File: src/rtl/dff_feed_pkg.sv
// Shared types, constants and helpers for dff_feed_fifo and its storage array.
package dff_feed_pkg;

    localparam int unsigned DFF_FEED_DEPTH = 8;
    localparam logic [63:0] DFF_FEED_RST_DATA = '0;

    typedef logic [$clog2(DFF_FEED_DEPTH):0] count_t;

    function automatic int unsigned ptr_w(input int unsigned depth);
        return $clog2(depth);
    endfunction

endpackage

File: src/rtl/dff_feed_mem.sv
// DEPTH x DATA_WIDTH register array: one synchronous write port, one combinational read port.
module dff_feed_mem
    import dff_feed_pkg::*;
#(
    parameter int unsigned DATA_WIDTH = 16,
    parameter int unsigned DEPTH      = 8
) (
    input  logic                       clk,
    input  logic                       we,
    input  logic [ptr_w(DEPTH)-1:0]    waddr,
    input  logic [DATA_WIDTH-1:0]      wdata,
    input  logic [ptr_w(DEPTH)-1:0]    raddr,
    output logic [DATA_WIDTH-1:0]      rdata
);

    logic [DATA_WIDTH-1:0] mem [DEPTH];

    always_ff @(posedge clk) begin
        if (we) begin
            mem[waddr] <= wdata;
        end
    end

    assign rdata = mem[raddr];

endmodule

File: src/rtl/dff_feed_fifo.sv
// Synchronous FIFO draining into an enable-gated register stage as a registered (out_en, out_d) pair.
// Optional empty-FIFO write-through path enabled by defining DFF_FEED_FIFO_BYPASS_EN.
module dff_feed_fifo
    import dff_feed_pkg::*;
#(
    parameter int unsigned DATA_WIDTH = 16,
    parameter int unsigned DEPTH      = 8,
    parameter int unsigned AF_THR     = 6
) (
    input  logic                      clk,
    input  logic                      rstn,
    input  logic                      wr_en,
    input  logic [DATA_WIDTH-1:0]     wr_data,
    input  logic                      rd_ready,
    output logic                      out_en,
    output logic [DATA_WIDTH-1:0]     out_d,
    output logic                      full,
    output logic                      empty,
    output logic                      almost_full,
    output logic [$clog2(DEPTH):0]    count,
    output logic                      overflow
);

    localparam int unsigned PW = ptr_w(DEPTH);
    localparam int unsigned CW = $clog2(DEPTH) + 1;

    logic [PW-1:0]         wr_ptr;
    logic [PW-1:0]         rd_ptr;
    logic [DATA_WIDTH-1:0] rd_data;
    logic                  bypass;
    logic                  pop;
    logic                  push;

    assign full        = (count == CW'(DEPTH));
    assign empty       = (count == '0);
    assign almost_full = (count >= CW'(AF_THR));

`ifdef DFF_FEED_FIFO_BYPASS_EN
    assign bypass = empty && wr_en && rd_ready;
`else
    assign bypass = 1'b0;
`endif

    // A pop frees a slot in the same cycle, so a push into a full FIFO is accepted alongside it.
    assign pop  = rd_ready && !empty;
    assign push = wr_en && (!full || pop) && !bypass;

    dff_feed_mem #(
        .DATA_WIDTH (DATA_WIDTH),
        .DEPTH      (DEPTH)
    ) u_mem (
        .clk   (clk),
        .we    (push),
        .waddr (wr_ptr),
        .wdata (wr_data),
        .raddr (rd_ptr),
        .rdata (rd_data)
    );

    always_ff @(posedge clk) begin
        if (!rstn) begin
            wr_ptr   <= '0;
            rd_ptr   <= '0;
            count    <= '0;
            out_en   <= 1'b0;
            out_d    <= DATA_WIDTH'(DFF_FEED_RST_DATA);
            overflow <= 1'b0;
        end else begin
            if (push) begin
                wr_ptr <= wr_ptr + PW'(1);
            end
            if (pop) begin
                rd_ptr <= rd_ptr + PW'(1);
            end
            if (push && !pop) begin
                count <= count + CW'(1);
            end else if (pop && !push) begin
                count <= count - CW'(1);
            end
            if (wr_en && full && !pop) begin
                overflow <= 1'b1;
            end
            if (bypass) begin
                out_en <= 1'b1;
                out_d  <= wr_data;
            end else if (pop) begin
                out_en <= 1'b1;
                out_d  <= rd_data;
            end else begin
                out_en <= 1'b0;
                out_d  <= '0;
            end
        end
    end

endmodule

File: config.mk
export PLATFORM = ihp-sg13g2
export DESIGN_NAME = dff_feed_fifo
export DESIGN_NICKNAME = d
export VERILOG_FILES = /design/src/rtl/dff_feed_pkg.sv /design/src/rtl/dff_feed_mem.sv /design/src/rtl/dff_feed_fifo.sv
export SDC_FILE = /design/constraint.sdc
export NUM_CORES = 1
export LEC_CHECK = 0
export BUFFER_PORTS_ARGS = -buffer_cell sg13g2_buf_2
export CAP_MARGIN = 20
export CORE_UTILIZATION = 55
export DETAILED_ROUTE_END_ITERATION = 10
export PLACE_DENSITY = 0.83
export SLEW_MARGIN = 20
export SYNTH_ARGS = -nofsm -noshare
export SYNTH_HDL_FRONTEND = slang
export SYNTH_SLANG_ARGS = --single-unit
File: constraint.sdc
create_clock -name clk -period 1.5 [get_ports clk]
set_clock_uncertainty 0.15 [all_clocks]
set_input_delay 0.15 -clock clk [delete_from_list [all_inputs] [get_ports clk]]
set_output_delay 0.15 -clock clk [all_outputs]
set_load 0.05 [all_outputs]
==> impl_metrics.yaml, run 1 <==
clock_network:
  cts_num_sinks: 156
  clock_latency_ns: 0.37
  cts_root_buf: "buf_8"
  clock_path_buffers: 3
  cts_tree: "done"
  ctsHtreeMaxLevel: 5
  path_clk_slew_ns: 0.03
  numCtsBuffers: 49
timing:
  fmax_ghz: 0.712
  tns_ns: 0
  slew_headroom: 0.890
  rsz0062_at_grt: "false"
  layout_setup_ws_ns: 0.0946
  setup_viol: 0
  hold_violations: 0
  fin_crit_sh: 0.937
  drv_slew: 0
  tightest_slew_ns: 0.276
  fin_hold_ws_ns: 0.136
  drv_fanout: 1
  period_needed_ns: 1.41
critical_path:
  cp_common_cell: "buf_2"
  crit_chain: "buf_2, nor3_2, buf_2, and2_1, buf_8"
  arrival_ns: 1.11
  critPathKind: "flop to primary output"
  crit_required_ns: 1.20
  end_kind: "primary output"
  path_max_fanout: 6
  start_kind: "flop"
  crit_path_top_delay_cell: "dfrbpq_2"
  slowest_delay_ns: 0.20
synth:
  yosys.area.top_type: "dfrbpq_1"
  synthCells: 496
  ys_top_cells_by_area: "dfrbpq_1, mux2_1, mux4_1"
  synth_top_area_share: 0.578
  synth-main-ff-cell: "dfrbpq_1"
  ys_types: 35
  ys_warn_count: 1
  synth.most_common_cell: "dfrbpq_1"
  yosysSeqAreaShare: 0.578
  syn-cell-area_mm2: 0.0132
  ys_ff_latch: 156
  synth_common_cells: "dfrbpq_1, mux2_1, mux4_1"
  syn_avg_cell_area_um2: 26.7
placement:
  gp_congestion: 0.476
  dp.cells: 690
  dp_hpwl_um: 14900
  dp_slack_ns: 0.0782
  io_buffers: 44
floorplanning:
  start_util: 0.566
  fp.dieH_um: 190
  die_area_mm2: 0.0361
  std_cell_rows: 40
  coreArea_mm2: 0.0234
  die_w_um: 190
  tapCellCount: 0
  ioPinCount: 45
drt:
  wl_per_cell_um: 28.4
  drt_first_pass_iters: 4
  vias: 4344
  viasPerCell: 5.69
  antenna_left: 0
  drc: 0
  drt_iter0_drc: 254
  drt_wl_total_um: 21700
pwr:
  peakVddDrop_mv: 7.38
  powerDensity_mw_per_mm2: 824
  p_leak_nw: 573
status:
  violations: "max-fanout violations"
  status: "finished, violations left"
layout:
  fillCellCount: 985
  diodes: 0
  area_growth_pct: 22.9
  fin_util: 0.695
  drive_gt1_frac: 0.164
  stdcell_count: 764
  nets: 782
global_routing:
  grt_antenna_before_repair: 0
  grt_overflow: 0
  grt_pass1_wl_um: 34400
  grtUsageTotal: 0.0838
  grt_start_max_net_pins: 17
  grt_pass1_vias: 4885
min_path:
  hold_path_class: "flop to flop"
flow_run:
  cap_viol_max_count: 0
through the flow:
stage / instance area [um^2] / total power, mW
after floorplan: 14300 / 8.42
after global placement: 14400 / 8.72
final: 16200 / 13.4
after global routing: 16200 / 13.8
after detailed placement: 14400 / 8.78
after CTS: 16200 / 13.4
cell families (layout without fill, tap and decap cells):
kind of cell    Yosys count  in the layout  share of synthesized area
mux                     161            161                      0.269
flops                   156            156                      0.578
simple gates             80             80                     0.0556
buf+inv                  58            171                     0.0652
compound gates           35             35                     0.0258
xor+xnor                  5              5                    0.00549
other cells               1            156                   0.000549
layer usage:
metal | routed length, um | track usage | share of wire
Metal5 | 0 | 0 | 0
Metal4 | 217 | 0.000865 | 0.010
Metal3 | 8920 | 0.123 | 0.41
Metal2 | 12500 | 0.223 | 0.58
registers in the layout (all words and copies together) (netlist names):
register and cells:
u_mem.mem 128, out_d 16, count 4, rd_ptr 3, wr_ptr 3, out_en 1
overflow 1
power breakdown:
part           total (mW)  switching (mW)  internal, mW
combinational        1.96           0.803          1.16
clock                4.58            1.41          3.17
sequential           6.85           0.261          6.59
path summary, 6_finish.rpt:
path / from / end / slack [ns] / cells after the start
hold reg to reg: overflow$_SDFFE_PN0P_ / overflow$_SDFFE_PN0P_ / 0.14 / 2
setup / recovery: count[0]$_SDFFE_PN0P_ / full / 0.09 / 5
hold / removal: overflow$_SDFFE_PN0P_ / overflow$_SDFFE_PN0P_ / 0.14 / 2
setup reg to reg: count[0]$_SDFFE_PN0P_ / u_mem.mem[2][4]$_DFFE_PP_ / 0.10 / 6
cells in the final DEF (no fill, tap or decap), types with 16 or more instances in the layout:
cell type,n
nor2_1,25
buf_16,16
nor2b_1,19
buf_1,26
mux4_1,32
dfrbpq_1,155
tiehi,156
dlygate4sd3_1,19
a21oi_1,23
mux2_1,129
buf_8,38
buf_2,61
worst max-delay path, delay by kind of cell, from the launching register on:
| family | cells | cell delay, ns |
|---|---|---|
| buffers and inverters | 3 | 0.31 |
| and+or+nand+nor | 2 | 0.22 |
| DFF | 1 | 0.20 |
cell type report:
| type | instances | area, um^2 | share of cell area |
|---|---|---|---|
| Clock inverter | 4 | 21.8 | 0.00134 |
| Clock buffer | 49 | 1500 | 0.0926 |
| Sequential cell | 156 | 7640 | 0.471 |
| Multi-Input combinational cell | 281 | 4710 | 0.290 |
| Timing Repair Buffer | 114 | 1210 | 0.0747 |
| Inverter | 4 | 21.8 | 0.00134 |
| Tie cell | 156 | 1130 | 0.0697 |
what timing repair did:
| action | 4_1_cts | 5_1_grt |
|---|---|---|
| hold endpoints to repair | 139 | 0 |
| pin swaps | 0 | 3 |
| hold buffers | 19 | 0 |
| setup endpoints to repair | 1 | 78 |
| setup buffers | 1 | 1 |
| resized for setup | 3 | 4 |
(Power assumes the default switching activity.)
==> inputs of run 2 (changes only) <==
==> constraint.sdc (replaced) <==
create_clock -name clk -period 1.5 [get_ports clk]
set_clock_uncertainty 0.15 [all_clocks]
set_input_delay 0.3 -clock clk [delete_from_list [all_inputs] [get_ports clk]]
set_output_delay 0.3 -clock clk [all_outputs]
set_load 0.05 [all_outputs]
==> run 2 against run 1 <==
Worst hold slack lost 0.10 ns. Utilization shrank 0.28 points. Combinational power grew 2%. Wire length shrank 0.28%. The run still ends with max-fanout violations unresolved. Non-clock buffer count shrank 8. Via count is essentially flat. Die area is the same. Clock-buffer cell count is the same. Sequential power is essentially flat. Cell area shrank 0.40%. Largest power group unchanged. Critical path type unchanged. Cell count shrank 1.0%. Sequential share of layout area grew 0.21 points.
==> impl_metrics.yaml, run 2 (synthesis gave the netlist of run 1 again) <==
layout:
  diodes: 0
  reg_top3: "u_mem.mem: 128 flops, out_d: 16 flops, count: 4 flops"
  layout_common_cells: "tiehi, dfrbpq_1, mux2_1"
  drive_gt1_frac: 0.187
  area_growth_pct: 22.4
  regMostFlops: "u_mem.mem"
  stdcell_count: 756
  design_area_mm2: 0.0162
  nets: 774
  mostFrequentLayoutCell: "tiehi"
  largest_register_ffs: 128
global_routing:
  grt_overflow: 0
  grtUsageTotal: 0.0837
  grt_start_max_net_pins: 17
  grt_pass1_wl_um: 34200
  grt_pass1_vias: 4790
  grt_antenna_before_repair: 0
critical_path:
  cp_top_family: "buffers and inverters"
  critPathKind: "flop to primary output"
  start_kind: "flop"
  slowest_delay_ns: 0.22
  crit_path_top_delay_cell: "or4_1"
  crit_required_ns: 1.05
  arrival_ns: 1.00
  cp_common_cell: "buf_8"
  cp_num_buf_inv: 3
  end_kind: "primary output"
  path_max_fanout: 8
  crit_chain: "buf_8, or4_1, inv_2, buf_8"
status:
  violations: "max-fanout violations"
  status: "finished, violations left"
timing:
  fin_crit_sh: 0.966
  rsz0062_at_grt: "true"
  drv_slew: 0
  period_needed_ns: 1.45
  tightest_slew_ns: 0.355
  setup_viol: 0
  hold_violations: 0
  fmax_ghz: 0.690
  slew_headroom: 0.859
  drv_fanout: 1
floorplanning:
  die_w_um: 190
  start_util: 0.566
  coreArea_mm2: 0.0234
  ioPinCount: 45
  tapCellCount: 0
  die_area_mm2: 0.0361
  std_cell_rows: 40
  fp.dieH_um: 190
placement:
  dp_hpwl_um: 15800
  dp.cells: 697
  io_buffers: 44
  gp_congestion: 0.480
  postPlaceCellArea_mm2: 0.0145
pwr:
  p_total_mw: 13.4
  p_leak_nw: 575
  powerDensity_mw_per_mm2: 831
  peakVddDrop_mv: 11.2
drt:
  wl_per_cell_um: 28.6
  drt_wl_total_um: 21600
  drt_first_pass_iters: 4
  antenna_left: 0
  drc: 0
  drt_iter0_drc: 216
  vias: 4341
  viasPerCell: 5.74
min_path:
  hold_path_class: "input port to flop"
clock_network:
  cts_root_buf: "buf_8"
  path_clk_slew_ns: 0.03
  clock_latency_ns: 0.37
  cts_num_sinks: 156
  clock_path_buffers: 3
  cts_tree: "done"
  numCtsBuffers: 49
  ctsHtreeMaxLevel: 5
flow_run:
  cap_viol_max_count: 0
## run 2: cell count changes in the layout (fill, tap and decap cells not counted)
| cell | before | now |
|---|---|---|
| and2_2 | 0 | 1 |
| buf_8 | 38 | 45 |
| inv_2 | 0 | 1 |
| dfrbpq_1 | 155 | 153 |
| buf_1 | 26 | 23 |
| dfrbpq_2 | 1 | 3 |
| buf_4 | 3 | 6 |
| buf_2 | 61 | 63 |
| inv_1 | 8 | 7 |
| and2_1 | 3 | 2 |
| dlygate4sd3_1 | 19 | 2 |
## run 2: repair_timing
action	in CTS	in global routing
hold endpoints to repair	0	4
setup endpoints to repair	3	4
pin swaps	1	2
hold buffers	0	2
gates resized for setup	8	7
setup buffers	2	2
## run 2: area by class of cell
class | instances | area (um^2)
flip-flops and latches | 156 | 7650
fillers | 1001 | 7190
multi-input cells | 281 | 4710
clock buffers | 49 | 1500
repair buffers | 106 | 1140
tie cells | 156 | 1130
inverters | 4 | 23.6
clock inverters | 4 | 21.8
## run 2: worst paths after layout
path / startpoint / endpoint / slack [ns] / depth (start not counted)
setup / recovery: count[3]$_SDFFE_PN0P_ / empty / 0.05 / 4
hold / removal: wr_data[9] / u_mem.mem[3][9]$_DFFE_PP_ / 0.03 / 2
setup reg to reg: rd_ptr[0]$_SDFFE_PN0P_ / out_d[4]$_SDFF_PN0_ / 0.11 / 5
hold reg to reg: overflow$_SDFFE_PN0P_ / overflow$_SDFFE_PN0P_ / 0.13 / 2
## run 2: power breakdown
| part | internal [mW] | switching [mW] |
|---|---|---|
| combinational | 1.21 | 0.795 |
| clock | 3.17 | 1.39 |
| sequential | 6.59 | 0.292 |
| total | 11.0 | 2.48 |
## run 2: stage by stage
stage | worst slack, ns | utilization | hold WS [ns] | setup TNS [ns]
after CTS | 0.0000403 | 0.689 | 0.00192 | 0
final | 0.0504 | 0.692 | 0.0347 | 0
after detailed placement | 0.0644 | 0.622 | 0.132 | 0
after floorplan | 0.0628 | - | 0.148 | 0
after global routing | -0.00328 | 0.692 | 0.0105 | -0.00328
after global placement | 0.0780 | 0.622 | 0.124 | 0
## run 2: routing by layer
metal | up-vias | routed length [um] | track usage
Metal1 | 2294 | - | -
Metal3 | 75 | 8840 | 0.123
Metal2 | 1972 | 12300 | 0.223
Metal5 | - | 0 | 0
Metal4 | 0 | 428 | 0
